===== config.mk =====
export PLATFORM = ihp-sg13g2
export DESIGN_NAME = dds_sweep_ctrl_flat
export DESIGN_NICKNAME = d
export VERILOG_FILES = /design/src/rtl/dds_sweep_ctrl_if.sv /design/src/rtl/dds_sweep_ctrl.sv /design/src/flat_wrapper.sv
export SDC_FILE = /design/constraint.sdc
export NUM_CORES = 1
export LEC_CHECK = 0
export BUFFER_PORTS_ARGS = -buffer_cell sg13g2_buf_2
export CAP_MARGIN = 0
export CELL_PAD_IN_SITES_DETAIL_PLACEMENT = 0
export CELL_PAD_IN_SITES_GLOBAL_PLACEMENT = 1
export CORE_MARGIN = 35
export CORE_UTILIZATION = 25
export CTS_BUF_LIST = sg13g2_buf_8
export DETAILED_ROUTE_END_ITERATION = 10
export GPL_ROUTABILITY_DRIVEN = 0
export PLACE_DENSITY_LB_ADDON = 0.12
export SYNTH_ARGS = -nofsm -noshare
export SYNTH_HDL_FRONTEND = slang
export SYNTH_SLANG_ARGS = --single-unit

===== constraint.sdc =====
create_clock -name clk -period 3.45 [get_ports clk]
set_input_delay 0.69 -clock clk [delete_from_list [all_inputs] [get_ports clk]]
set_output_delay 0.69 -clock clk [all_outputs]
set_load 0.005 [all_outputs]

===== src/rtl/dds_sweep_ctrl_if.sv =====
// Bundle between the register file (sweep config and strobes) and the DDS
// core tuning inputs.
interface dds_sweep_ctrl_if #(
    parameter int FW = 28,
    parameter int CW = 16
);
    logic          start;
    logic          stop;
    logic [FW-1:0] f_start;
    logic [FW-1:0] f_step;
    logic [CW-1:0] n_steps;
    logic [CW-1:0] dwell;
    logic [1:0]    mode;
    logic [FW-1:0] freq0;
    logic [FW-1:0] freq1;
    logic          fselect;
    logic          busy;
    logic          done;
    logic          hop;
    logic [CW-1:0] step_idx;

    modport master (
        output start, stop, f_start, f_step, n_steps, dwell, mode,
        input  freq0, freq1, fselect, busy, done, hop, step_idx
    );

    modport slave (
        input  start, stop, f_start, f_step, n_steps, dwell, mode,
        output freq0, freq1, fselect, busy, done, hop, step_idx
    );
endinterface


===== src/rtl/dds_sweep_ctrl.sv =====
// Linear sweep/hop sequencer: preloads the inactive DDS tuning register, then
// toggles fselect after each dwell so every hop is phase-continuous.
module dds_sweep_ctrl #(
    parameter int FW = 28,
    parameter int CW = 16
) (
    input logic             clk,
    input logic             rst,
    dds_sweep_ctrl_if.slave bus
);
    typedef enum logic {IDLE, RUN} state_t;
    typedef enum logic [1:0] {NXT_UP, NXT_DOWN, NXT_START} next_t;

    state_t        state, state_next;
    next_t         nxt;
    logic [FW-1:0] freq0, freq1, cfg_start, cfg_step, cur, freq_next;
    logic [CW-1:0] cfg_n, cfg_d, cnt, idx, idx_next, dwell_c;
    logic [1:0]    cfg_mode;
    logic          fselect, dir, dir_next, preload, done, hop;
    logic          seq_end, hold, accept, do_hop, do_done, last;

    assign dwell_c = (bus.dwell < CW'(2)) ? CW'(2) : bus.dwell;
    assign cur     = fselect ? freq1 : freq0;
    assign last    = (cnt == CW'(1));

    // Where the sequence goes after the current index; dir=1 means down.
    always_comb begin
        // NOTE: every combinational output gets a default first so no path can infer a latch.
        seq_end  = 1'b0;
        hold     = 1'b0;
        idx_next = idx;
        dir_next = dir;
        nxt      = NXT_UP;
        if (cfg_n == '0) begin
            if (cfg_mode[0]) hold = 1'b1;
            else             seq_end = 1'b1;
        end else if (!cfg_mode[1]) begin
            if (idx == cfg_n) begin
                if (cfg_mode[0]) begin
                    idx_next = '0;
                    nxt      = NXT_START;
                end else begin
                    seq_end = 1'b1;
                end
            end else begin
                idx_next = idx + CW'(1);
            end
        end else if (!dir) begin
            if (idx == cfg_n) begin
                dir_next = 1'b1;
                idx_next = idx - CW'(1);
                nxt      = NXT_DOWN;
            end else begin
                idx_next = idx + CW'(1);
            end
        end else begin
            if (idx == '0) begin
                if (cfg_mode[0]) begin
                    dir_next = 1'b0;
                    idx_next = idx + CW'(1);
                end else begin
                    seq_end = 1'b1;
                end
            end else begin
                idx_next = idx - CW'(1);
                nxt      = NXT_DOWN;
            end
        end
    end

    always_comb begin
        case (nxt)
            NXT_DOWN:  freq_next = cur - cfg_step;
            NXT_START: freq_next = cfg_start;
            default:   freq_next = cur + cfg_step;
        endcase
    end

    always_ff @(posedge clk) begin
        if (rst) state <= IDLE;
        else     state <= state_next;
    end

    // Stop outranks dwell expiry, so a colliding stop never hops or signals done.
    always_comb begin
        state_next = state;
        accept     = 1'b0;
        do_hop     = 1'b0;
        do_done    = 1'b0;
        case (state)
            IDLE: begin
                if (bus.start) begin
                    accept     = 1'b1;
                    state_next = RUN;
                end
            end
            RUN: begin
                if (bus.stop) begin
                    state_next = IDLE;
                end else if (last) begin
                    if (seq_end) begin
                        do_done    = 1'b1;
                        state_next = IDLE;
                    end else if (!hold) begin
                        do_hop = 1'b1;
                    end
                end
            end
            default: state_next = IDLE;
        endcase
    end

    always_ff @(posedge clk) begin
        // NOTE: sequential state uses non-blocking assignments so every register samples pre-edge values.
        if (rst) begin
            freq0     <= '0;
            freq1     <= '0;
            fselect   <= 1'b0;
            done      <= 1'b0;
            hop       <= 1'b0;
            preload   <= 1'b0;
            idx       <= '0;
            dir       <= 1'b0;
            cnt       <= '0;
            cfg_start <= '0;
            cfg_step  <= '0;
            cfg_n     <= '0;
            cfg_d     <= '0;
            cfg_mode  <= '0;
        end else begin
            done    <= do_done;
            hop     <= do_hop;
            preload <= accept | do_hop;
            if (accept) begin
                cfg_start <= bus.f_start;
                cfg_step  <= bus.f_step;
                cfg_n     <= bus.n_steps;
                cfg_d     <= dwell_c;
                cfg_mode  <= bus.mode;
                idx       <= '0;
                dir       <= 1'b0;
                cnt       <= dwell_c;
                if (fselect) freq1 <= bus.f_start;
                else         freq0 <= bus.f_start;
            end else if (state == RUN) begin
                // Only the unselected register is ever written during a sweep.
                if (preload && !bus.stop) begin
                    if (fselect) freq0 <= freq_next;
                    else         freq1 <= freq_next;
                end
                cnt <= last ? cfg_d : cnt - CW'(1);
                if (do_hop) begin
                    fselect <= ~fselect;
                    idx     <= idx_next;
                    dir     <= dir_next;
                end
            end
        end
    end

    assign bus.freq0    = freq0;
    assign bus.freq1    = freq1;
    assign bus.fselect  = fselect;
    assign bus.busy     = (state == RUN);
    assign bus.done     = done;
    assign bus.hop      = hop;
    assign bus.step_idx = idx;
endmodule


===== src/flat_wrapper.sv =====
// flat-port wrapper written by rule: the top's interface ports become plain ports
module dds_sweep_ctrl_flat 
#(
    parameter int FW = 28,
    parameter int CW = 16
)
  (clk, rst, bus_start, bus_stop, bus_f_start, bus_f_step, bus_n_steps, bus_dwell, bus_mode, bus_freq0, bus_freq1, bus_fselect, bus_busy, bus_done, bus_hop, bus_step_idx);
  dds_sweep_ctrl_if #(.FW(FW), .CW(CW)) bus_i ();
  input logic clk;
  input logic rst;
  input wire logic [$bits(bus_i.start)-1:0] bus_start;
  input wire logic [$bits(bus_i.stop)-1:0] bus_stop;
  input wire logic [$bits(bus_i.f_start)-1:0] bus_f_start;
  input wire logic [$bits(bus_i.f_step)-1:0] bus_f_step;
  input wire logic [$bits(bus_i.n_steps)-1:0] bus_n_steps;
  input wire logic [$bits(bus_i.dwell)-1:0] bus_dwell;
  input wire logic [$bits(bus_i.mode)-1:0] bus_mode;
  output wire logic [$bits(bus_i.freq0)-1:0] bus_freq0;
  output wire logic [$bits(bus_i.freq1)-1:0] bus_freq1;
  output wire logic [$bits(bus_i.fselect)-1:0] bus_fselect;
  output wire logic [$bits(bus_i.busy)-1:0] bus_busy;
  output wire logic [$bits(bus_i.done)-1:0] bus_done;
  output wire logic [$bits(bus_i.hop)-1:0] bus_hop;
  output wire logic [$bits(bus_i.step_idx)-1:0] bus_step_idx;
  assign bus_i.start = bus_start;
  assign bus_i.stop = bus_stop;
  assign bus_i.f_start = bus_f_start;
  assign bus_i.f_step = bus_f_step;
  assign bus_i.n_steps = bus_n_steps;
  assign bus_i.dwell = bus_dwell;
  assign bus_i.mode = bus_mode;
  assign bus_freq0 = bus_i.freq0;
  assign bus_freq1 = bus_i.freq1;
  assign bus_fselect = bus_i.fselect;
  assign bus_busy = bus_i.busy;
  assign bus_done = bus_i.done;
  assign bus_hop = bus_i.hop;
  assign bus_step_idx = bus_i.step_idx;
  dds_sweep_ctrl #(.FW(FW), .CW(CW)) u_core (.clk(clk), .rst(rst), .bus(bus_i));
endmodule

==> results.sh, run 1 <==
export IMPL_outcome="complete, but fails checks"
export IMPL_failing_checks="max-fanout violations"
export IMPL_final_core_utilization=0.302
export IMPL_dominantRegCellSynth="sg13g2_dfrbpq_1"
export IMPL_worstMarginPinSlew_ns=0.488
export IMPL_cts_sink_count=184
export IMPL_synthCells=1805
export IMPL_initial_core_util=0.254
export IMPL_power_leakage_nw=4200
export IMPL_cts_inserted_buffers=49
export IMPL_path_class="reg -> reg"
export IMPL_metal4_wl_mm=1.15
export IMPL_end_kind="flop"
export IMPL_crit_slowest_cell="sg13g2_or4_1"
export IMPL_grt_usage=0.0664
export IMPL_cts_htree_levels=5
export IMPL_ant_nets=0
export IMPL_fin_worst_skew_ns=0.0121
export IMPL_rsz0062_at_grt="true"
export IMPL_synth_largest_type_area_fraction=0.374
export IMPL_synth_warning_count=1
export IMPL_route_metal3_wl_mm=37.6
export IMPL_dieWidth_um=381
export IMPL_slew_headroom=0.805
export IMPL_detailed_place_hpwl_mm=61.6
export IMPL_finalHoldViolCount=0
export IMPL_core_area_um2=94900
export IMPL_1st_iter_drt_viols=571
export IMPL_post_place_ws_ns=0.0693
export IMPL_grt_pass1_wl_mm=106
export IMPL_first_global_vias=13900
export IMPL_synthToLayoutAreaGrowth_pct=18.8
export IMPL_power_density_nw_per_um2=213
export IMPL_avgSynthCellArea_um2=13.4
export IMPL_netlist_cell_type_count=37
export IMPL_fmax_ghz=0.294
export IMPL_cp_slowest_stage_delay_ns=0.25
export IMPL_synth_area_um2=24100
export IMPL_num_rows=81
export IMPL_period_share=0.985
export IMPL_nNetsFinal=2360
export IMPL_route_final_wire_length_mm=74.6
export IMPL_period_minus_slack_ns=3.40
export IMPL_critical_path_top_cell_by_count="sg13g2_buf_1"
export IMPL_clk_pin_slew_worst_paths_ns=0.03
export IMPL_grt_antenna_before_repair=0
export IMPL_clk_root_buffer_cell="sg13g2_buf_8"
export IMPL_post_synth_top_area_cell="sg13g2_dfrbpq_1"
export IMPL_vdd_ir_drop_worst_mv=4.90
export IMPL_via_cell_ratio=5.83
export IMPL_required_ns=3.65
export IMPL_worst_setup_slack_after_layout_ns=0.0511
export IMPL_tapcell_inserted=0
export IMPL_holdCritPathClass="reg -> reg"
export IMPL_remaining_drc_errors=0
export IMPL_setup_tns_ns=0
export IMPL_worst_path_max_fanout=3
export IMPL_final_max_slew_violation_count=0
export IMPL_timing_max_cap_violations=0
export IMPL_worstSkewPairLatency_ns=0.35
export IMPL_vias=13200
export IMPL_wl_metal2_mm=35.8
export IMPL_place_port_buffers=169
export IMPL_fanout_violations=1
export IMPL_cts_buffer_depth=3
export IMPL_seq_area_frac_synth=0.374
export IMPL_drive_gt1_frac=0.130
export IMPL_antennaDiodeCount=0
export IMPL_cts_tree="built"
export IMPL_die_y_um=381
export IMPL_drt_pass1_iter_count=4
export IMPL_hold_ws_ns=0.295
export IMPL_ff_latch_count_synth=184
export IMPL_setup_viol_count_final=0
export IMPL_design_die_area_um2=145000
export IMPL_grt_max_degree=17
export IMPL_dominant_cells_by_area_after_synthesis="sg13g2_dfrbpq_1 (37%), sg13g2_nand2_1 (9.9%), sg13g2_a21oi_1 (9.2%)"
export IMPL_timing_critical_path_from_type="flop"
export IMPL_arrival_ns=3.60
export IMPL_routedWlPerCell_um=32.8
export IMPL_ioPinCount=170
export IMPL_globalRoute_totalOverflow=0
==> cells in the mapped netlist (all sizes together) (11+ instances only) <==
library cell  instances
nand2               331
a21oi               247
buf                 209
dfrbpq              184
nor2                156
o21ai               134
xnor2                61
nor3                 57
nand3                46
inv                  35
a22oi                34
and2                 33
xor2                 33
mux2                 32
nor2b                32
a221oi               27
a21o                 26
nor4                 25
nand2b               24
nand4                15
nand3b               13
or3                  11
or4                  11
==> flip-flops by register name, summed over array words and instances, names as in the netlist, 2 cells and up <==
name	flops
u_core.bus.freq0	28
u_core.bus.freq1	28
u_core.cfg_start	28
u_core.cfg_step	28
u_core.bus.step_idx	16
u_core.cfg_d	16
u_core.cfg_n	16
u_core.cnt	16
u_core.cfg_mode	2
==> per-layer routing <==
metal	GRT usage	vias to the layer above	part of all wire
Metal5	0	-	0
Metal3	0.125	186	0.50
Metal1	-	7001	-
Metal2	0.142	6054	0.48
Metal4	0.0000578	0	0.015
==> path summary, 6_finish.rpt <==
path                                       startpoint  depth (start not counted)                                    to  slack, ns
setup / recovery  u_core.bus.step_idx[3]$_SDFFE_PP0P_                         37  u_core.bus.step_idx[10]$_SDFFE_PP0P_       0.05
hold / removal           u_core.cfg_d[1]$_SDFFE_PP0P_                          2          u_core.cfg_d[1]$_SDFFE_PP0P_       0.30
setup reg to reg  u_core.bus.step_idx[3]$_SDFFE_PP0P_                         37  u_core.bus.step_idx[10]$_SDFFE_PP0P_       0.05
hold reg to reg          u_core.cfg_d[1]$_SDFFE_PP0P_                          2          u_core.cfg_d[1]$_SDFFE_PP0P_       0.30
==> layout make-up <==
class / instances / area [um2]
Fill cell: 6676 / 66300
Multi-Input combinational cell: 1376 / 13300
Sequential cell: 184 / 9040
Timing Repair Buffer: 436 / 3600
Tie cell: 184 / 1340
Clock buffer: 49 / 1160
Inverter: 35 / 191
Clock inverter: 8 / 43.5
==> critical path: cells and delay by family (launching register included) <==
kind / cells / cell delay, ns
AND/OR/NAND/NOR: 7 / 0.89
AO/OA/AOI/OAI: 2 / 0.22
flip-flops: 1 / 0.20
buffers and inverters: 28 / 1.92
==> what timing repair did <==
| action | CTS | global route |
|---|---|---|
| hold buffers | 0 | 0 |
| endpoints found under the setup margin | 0 | 16 |
| setup buffers | 0 | 56 |
| resized for setup | 0 | 37 |
==> cell usage in the layout, fill, tap and decap left out, drive strengths merged, types with 13 or more instances in the layout <==
master and n:
nor2 156, a221oi 27, buf 485, dfrbpq 184
o21ai 134, nor4 25, nor3 57, tiehi 184
a21o 26, nand3 46, mux2 32, nand3b 13
nor2b 32, and2 33, nand2b 24, xnor2 61
inv 43, a21oi 247, a22oi 34, xor2 33
nand2 331, nand4 15
==> stage by stage <==
| stage | instance area [um2] | total power [mW] | std cells |
|---|---|---|---|
| 5_1_grt | 28600 | 6.40 | 2272 |
| 3_3_place_gp | 26900 | 4.37 | 2159 |
| 2_1_floorplan | 25400 | 3.92 | 1988 |
| 3_5_place_dp | 26900 | 4.36 | 2159 |
| 4_1_cts | 28100 | 6.13 | 2216 |
| 6_report | 28600 | 6.09 | 2272 |
==> kinds of logic (layout without fill, tap and decap cells) <==
| family | after synthesis | count (layout) | synth area share |
|---|---|---|---|
| DFF | 184 | 184 | 0.374 |
| buffers and inverters | 244 | 528 | 0.0792 |
| AOI/OAI and AO/OA | 468 | 468 | 0.189 |
| xor gates and xnor gates | 94 | 94 | 0.0566 |
| and+or+nand+nor | 780 | 780 | 0.274 |
| other | 1 | 184 | 0.000301 |
| muxes | 34 | 34 | 0.0272 |
==> power by group <==
part	total [mW]	switching [mW]	internal [mW]
Clock	1.75	0.694	1.05
Combinational	1.23	0.766	0.463
Sequential	3.11	0.0747	3.04
Power figures use the tool's default switching activity.
==> run 2, diff against run 1 <==
Settings changed: SETUP_SLACK_MARGIN set to 0.3.
==> run 2 against run 1 <==
  * The flow still finishes with violations (max-fanout violations)
  * Cell area rose by 1.4%
  * First-iteration DRC count fell by 6.1%
  * Critical path depth fell by 15
  * Non-clock buffer count rose by 15
  * Critical endpoint is now u_core.bus.freq0[26]$_SDFFE_PP0P_
==> results.sh, run 2 (synthesis results as in run 1) <==
export IMPL_first_global_vias=14100
export IMPL_setup_viol_count_final=0
export IMPL_tapcell_inserted=0
export IMPL_layout_commonest_cell="sg13g2_nand2_1"
export IMPL_dieWidth_um=381
export IMPL_arrival_ns=3.53
export IMPL_timing_critical_path_from_type="flop"
export IMPL_finalPower_mw=6.15
export IMPL_vias=13400
export IMPL_hold_buffers=0
export IMPL_number_of_inserted_filler_cells_in_the_final_layout=6635
export IMPL_worst_path_max_fanout=6
export IMPL_num_rows=81
export IMPL_end_kind="flop"
export IMPL_finalHoldViolCount=0
export IMPL_synthToLayoutAreaGrowth_pct=20.4
export IMPL_drive_gt1_frac=0.149
export IMPL_grt_usage=0.0670
export IMPL_route_final_wire_length_mm=74.7
export IMPL_fanout_violations=1
export IMPL_fmax_ghz=0.303
export IMPL_switching_share=0.254
export IMPL_grt_max_degree=17
export IMPL_rsz0062_at_grt="true"
export IMPL_detailed_place_hpwl_mm=61.6
export IMPL_required_ns=3.68
export IMPL_grt_pass1_wl_mm=108
export IMPL_slew_headroom=0.805
export IMPL_detailed_place_area_um2=26900
export IMPL_seqPwrFrac=0.506
export IMPL_routedWlPerCell_um=32.7
export IMPL_vdd_ir_drop_worst_mv=5.25
export IMPL_via_cell_ratio=5.85
export IMPL_remaining_drc_errors=0
export IMPL_worstMarginPinSlew_ns=0.488
export IMPL_power_leakage_nw=4190
export IMPL_worstSkewPairLatency_ns=0.35
export IMPL_placedCellCount=2159
export IMPL_clk_pin_slew_worst_paths_ns=0.03
export IMPL_layout_cells_most_common_list="sg13g2_nand2_1 (323), sg13g2_buf_1 (245), sg13g2_a21oi_1 (222)"
export IMPL_cts_buffer_depth=3
export IMPL_p_clk_frac=0.283
export IMPL_grt_antenna_before_repair=0
export IMPL_period_share=0.955
export IMPL_fin_worst_skew_ns=0.0155
export IMPL_ant_nets=0
export IMPL_cellInternalPower_mw=4.59
export IMPL_cts_sink_count=184
export IMPL_antennaDiodeCount=0
export IMPL_path_class="reg -> reg"
export IMPL_setup_tns_ns=0
export IMPL_final_core_utilization=0.306
export IMPL_cts_inserted_buffers=49
export IMPL_failing_checks="max-fanout violations"
export IMPL_initial_core_util=0.254
export IMPL_finalInstanceArea_um2=29000
export IMPL_period_minus_slack_ns=3.30
export IMPL_globalRoute_totalOverflow=0
export IMPL_nNetsFinal=2375
export IMPL_timing_max_cap_violations=0
export IMPL_core_area_um2=94900
export IMPL_drt_pass1_iter_count=4
export IMPL_1st_iter_drt_viols=536
export IMPL_ioPinCount=170
export IMPL_final_max_slew_violation_count=0
export IMPL_power_density_nw_per_um2=212
export IMPL_cts_htree_levels=5
export IMPL_die_y_um=381
export IMPL_design_die_area_um2=145000
export IMPL_cts_tree="built"
export IMPL_fin_cells=2287
export IMPL_holdCritPathClass="reg -> reg"
export IMPL_comb_power_share=0.211
export IMPL_switching_power_summed_over_all_nets_mw=1.56
export IMPL_clk_root_buffer_cell="sg13g2_buf_8"
export IMPL_place_port_buffers=169
export IMPL_outcome="complete, but fails checks"
## run 2: cell types whose count changed in the layout (fill, tap and decap cells not counted), sizes merged
cell and change:
buf +15
## run 2: final cells by class
type                            count  area, um2  share of cell area
Clock buffer                       49       1160              0.0398
Clock inverter                      8       43.5             0.00150
Inverter                           35        191             0.00656
Multi-Input combinational cell   1376      13500               0.463
Sequential cell                   184       9040               0.311
Tie cell                          184       1340              0.0460
Timing Repair Buffer              451       3810               0.131
## run 2: worst paths after layout
kind,slack [ns],endpoint,cells past startpoint,from
setup reg to reg,0.15,u_core.bus.freq0[26]$_SDFFE_PP0P_,22,u_core.cfg_n[9]$_SDFFE_PP0P_
hold reg to reg,0.30,u_core.cfg_d[1]$_SDFFE_PP0P_,2,u_core.cfg_d[1]$_SDFFE_PP0P_
hold / removal,0.30,u_core.cfg_d[1]$_SDFFE_PP0P_,2,u_core.cfg_d[1]$_SDFFE_PP0P_
setup / recovery,0.15,u_core.bus.freq0[26]$_SDFFE_PP0P_,22,u_core.cfg_n[9]$_SDFFE_PP0P_
## run 2: repair_timing
| action | CTS | global route |
|---|---|---|
| setup buffers | 52 | 19 |
| endpoints found under the hold margin | 0 | 0 |
| resized for setup | 43 | 49 |
| setup endpoints to repair | 21 | 36 |
| pin swaps | 47 | 68 |
## run 2: power groups by stage
| stage | Sequential, mW | Clock (mW) | Combinational [mW] |
|---|---|---|---|
| 6_report | 3.11 | 1.74 | 1.30 |
| 5_1_grt | 3.12 | 1.89 | 1.46 |
| 3_5_place_dp | 3.14 | 0 | 1.22 |
| 2_1_floorplan | 3.10 | 0 | 0.826 |
| 4_1_cts | 3.11 | 1.79 | 1.28 |
| 3_3_place_gp | 3.14 | 0 | 1.23 |
## run 2: metal layers
metal / track usage / wire, um / up-vias
Metal5: 0 / 0 / -
Metal1: - / - / 7023
Metal2: 0.144 / 36200 / 6191
Metal3: 0.125 / 37700 / 163
Metal4: 0.0000868 / 854 / 0
## run 2: through the flow
stage	setup slack [ns]	hold slack (ns)
final	0.155	0.295
after global routing	-0.0413	0.309
after CTS	0.217	0.296
after detailed placement	0.0693	0.287
after global placement	0.0858	0.282
after floorplan	0.586	0.267
## run 2: worst max-delay path, cell delays in order (launching register included)
cell and delay (ns):
sg13g2_dfrbpq_2 0.19, sg13g2_xor2_1 0.11, sg13g2_nor4_2 0.18, sg13g2_nand4_1 0.22, sg13g2_a221oi_1 0.27, sg13g2_buf_8 0.15, sg13g2_o21ai_1 0.08, sg13g2_mux4_1 0.20
sg13g2_a22oi_1 0.14, sg13g2_nand3b_1 0.15, sg13g2_o21ai_1 0.16, sg13g2_nand3_1 0.14, sg13g2_a22oi_1 0.20, sg13g2_buf_1 0.13, sg13g2_nor2_2 0.04, sg13g2_nor2_2 0.05
sg13g2_o21ai_1 0.16, sg13g2_buf_1 0.11, sg13g2_o21ai_1 0.08, sg13g2_nand2_1 0.06, sg13g2_a221oi_1 0.17, sg13g2_or3_1 0.13, sg13g2_a21oi_1 0.05
==> run 3, diff against run 2 <==
Settings changed: CELL_PAD_IN_SITES_DETAIL_PLACEMENT 0 to not set, CELL_PAD_IN_SITES_GLOBAL_PLACEMENT 1 to not set, SKIP_LAST_GASP set to 1.
==> run 3 against run 2 <==
  * The run still ends with max-fanout violations unresolved
  * Cell area grew 0.36%
  * Critical endpoint unchanged
  * Die area is the same
  * Hold slack lost 0.0020 ns
  * Largest power group unchanged
  * Count of clock-buffer cells in the layout is the same
  * Flip-flop and latch count is the same
  * Cell count grew 0.57%
  * Worst setup slack gained 0.077 ns
  * Combinational power is essentially flat
  * Power is essentially flat
==> results.sh, run 3 (synthesis results as in run 1) <==
export IMPL_outcome="complete, but fails checks"
export IMPL_failing_checks="max-fanout violations"
export IMPL_critical_path_reg2reg_endpoint="u_core.bus.freq0[26]$_SDFFE_PP0P_"
export IMPL_layout_commonest_cell="sg13g2_nand2_1"
export IMPL_worstSkewPairLatency_ns=0.35
export IMPL_power_density_nw_per_um2=211
export IMPL_detailed_place_hpwl_mm=60.2
export IMPL_cts_buffer_depth=3
export IMPL_arrival_ns=3.43
export IMPL_r2r_setup_slack_ns=0.23
export IMPL_clk_root_buffer_cell="sg13g2_buf_8"
export IMPL_cp_slowest_stage_delay_ns=0.23
export IMPL_cts_sink_count=184
export IMPL_end_kind="flop"
export IMPL_critical_path_top_delay_family="compound AO/OA/AOI/OAI gates"
export IMPL_routedWlPerCell_um=31.9
export IMPL_path_class="reg -> reg"
export IMPL_ant_nets=0
export IMPL_layout_cells_most_common_list="sg13g2_nand2_1 (313), sg13g2_buf_1 (260), sg13g2_a21oi_1 (216)"
export IMPL_cts_inserted_buffers=49
export IMPL_first_global_vias=14200
export IMPL_num_rows=81
export IMPL_grt_usage=0.0658
export IMPL_grt_pass1_wl_mm=106
export IMPL_place_port_buffers=169
export IMPL_dieWidth_um=381
export IMPL_crit_path_cell_trace="xor2_1, nor4_2, nand4_1, a221oi_1, buf_4, o21ai_1, mux4_1, a22oi_1, nand3b_1, o21ai_1, nand3_1, a22oi_1, buf_1, o21ai_1, a21oi_2, o21ai_1, nor2b_2, nor2_2, a221oi_1, buf_2, or3_1, a21oi_1"
export IMPL_1st_iter_drt_viols=561
export IMPL_period_share=0.933
export IMPL_seqPwrFrac=0.506
export IMPL_post_place_ws_ns=0.103
export IMPL_design_die_area_um2=145000
export IMPL_period_minus_slack_ns=3.22
export IMPL_switching_power_summed_over_all_nets_mw=1.55
export IMPL_comb_power_share=0.211
export IMPL_tapcell_inserted=0
export IMPL_slew_headroom=0.777
export IMPL_power_leakage_nw=4190
export IMPL_final_core_utilization=0.307
export IMPL_timing_reg2reg_worst_path_depth=22
export IMPL_ioPinCount=170
export IMPL_crit_slowest_cell="sg13g2_a221oi_1"
export IMPL_fin_worst_skew_ns=0.0173
export IMPL_initial_core_util=0.254
export IMPL_drive_gt1_frac=0.153
export IMPL_timing_critical_path_from_type="flop"
export IMPL_final_max_slew_violation_count=0
export IMPL_worstMarginPinSlew_ns=0.558
export IMPL_hold_buffers=0
export IMPL_vdd_ir_drop_worst_mv=3.41
export IMPL_die_y_um=381
export IMPL_route_final_wire_length_mm=73.4
export IMPL_rsz0062_at_grt="true"
export IMPL_remaining_drc_errors=0
export IMPL_cellInternalPower_mw=4.60
export IMPL_worst_setup_slack_after_layout_ns=0.232
export IMPL_hold_ws_ns=0.293
export IMPL_required_ns=3.66
export IMPL_fmax_ghz=0.311
export IMPL_clk_pin_slew_worst_paths_ns=0.03
export IMPL_antennaDiodeCount=0
export IMPL_drt_pass1_iter_count=5
export IMPL_critical_path_top_cell_by_count="sg13g2_o21ai_1"
export IMPL_via_cell_ratio=5.83
export IMPL_nNetsFinal=2388
export IMPL_worstHoldStart="u_core.cfg_d[1]$_SDFFE_PP0P_"
export IMPL_cts_tree="built"
export IMPL_grt_max_degree=17
export IMPL_crit_buf_inv=3
export IMPL_worst_path_max_fanout=4
export IMPL_min_path_cells=2
export IMPL_globalRoute_totalOverflow=0
export IMPL_timing_max_cap_violations=0
export IMPL_core_area_um2=94900
export IMPL_vias=13400
export IMPL_cts_htree_levels=5
export IMPL_worst_r2r_startpoint="u_core.bus.step_idx[6]$_SDFFE_PP0P_"
export IMPL_finalHoldViolCount=0
export IMPL_fanout_violations=1
export IMPL_hold_end="u_core.cfg_d[1]$_SDFFE_PP0P_"
export IMPL_p_clk_frac=0.283
export IMPL_holdCritPathClass="reg -> reg"
export IMPL_setup_viol_count_final=0
export IMPL_synthToLayoutAreaGrowth_pct=20.8
export IMPL_grt_antenna_before_repair=0
export IMPL_switching_share=0.252
[run 3: routing by layer]
metal,vias to the layer above,GRT usage,share of wire,wire length [um]
Metal5,-,0,0.000041,3
Metal4,2,0.000463,0.014,1050
Metal3,179,0.122,0.50,36600
Metal2,6168,0.142,0.49,35700
Metal1,7067,-,-,-
[run 3: per-stage QoR]
step / setup TNS (ns) / instances / power [mW] / cell area, um2
floorplan: 0 / 1988 / 3.92 / 25400
global placement: 0 / 2188 / 4.35 / 27100
detailed placement: 0 / 2188 / 4.34 / 27100
CTS: 0 / 2284 / 6.14 / 28700
global route: -1.43 / 2300 / 6.46 / 29100
finish: 0 / 2300 / 6.15 / 29100
[run 3: area by class of cell]
type	count	area, um2
flip-flops and latches	184	9040
inverters	35	191
multi-input cells	1376	13500
clock buffers	49	1160
fillers	6623	65800
tie cells	184	1340
clock inverters	8	43.5
repair buffers	464	3850
[run 3: worst max path at each step]
stage                                                   end  cells past startpoint  slack (ns)                            startpoint
after CTS                 u_core.bus.freq0[23]$_SDFFE_PP0P_                     21        0.28   u_core.bus.step_idx[6]$_SDFFE_PP0P_
after global placement    u_core.bus.freq1[26]$_SDFFE_PP0P_                     24        0.13         u_core.cfg_n[12]$_SDFFE_PP0P_
after floorplan           u_core.bus.freq1[27]$_SDFFE_PP0P_                     26        0.59   u_core.bus.step_idx[1]$_SDFFE_PP0P_
final                     u_core.bus.freq0[26]$_SDFFE_PP0P_                     22        0.23   u_core.bus.step_idx[6]$_SDFFE_PP0P_
after global routing      u_core.bus.freq0[25]$_SDFFE_PP0P_                     21       -0.12   u_core.bus.step_idx[6]$_SDFFE_PP0P_
after detailed placement  u_core.bus.freq0[26]$_SDFFE_PP0P_                     24        0.10  u_core.bus.step_idx[10]$_SDFFE_PP0P_
[run 3: repair_timing]
action	CTS	global route
setup buffers	39	16
endpoints found under the setup margin	14	40
pin swaps	41	62
resized for setup	29	69
[run 3: worst min-delay path: cells and delay by family, from the launching register on]
| kind | cells | cell delay (ns) |
|---|---|---|
| DFF | 1 | 0.17 |
| buffers and inverters | 1 | 0.03 |
| AOI/OAI and AO/OA | 1 | 0.05 |
[run 3: power by group through the flow]
stage / registers, mW / logic [mW] / clock network (mW)
floorplan: 3.10 / 0.826 / 0
global placement: 3.14 / 1.21 / 0
detailed placement: 3.14 / 1.21 / 0
CTS: 3.11 / 1.24 / 1.79
global route: 3.12 / 1.46 / 1.89
finish: 3.11 / 1.30 / 1.74
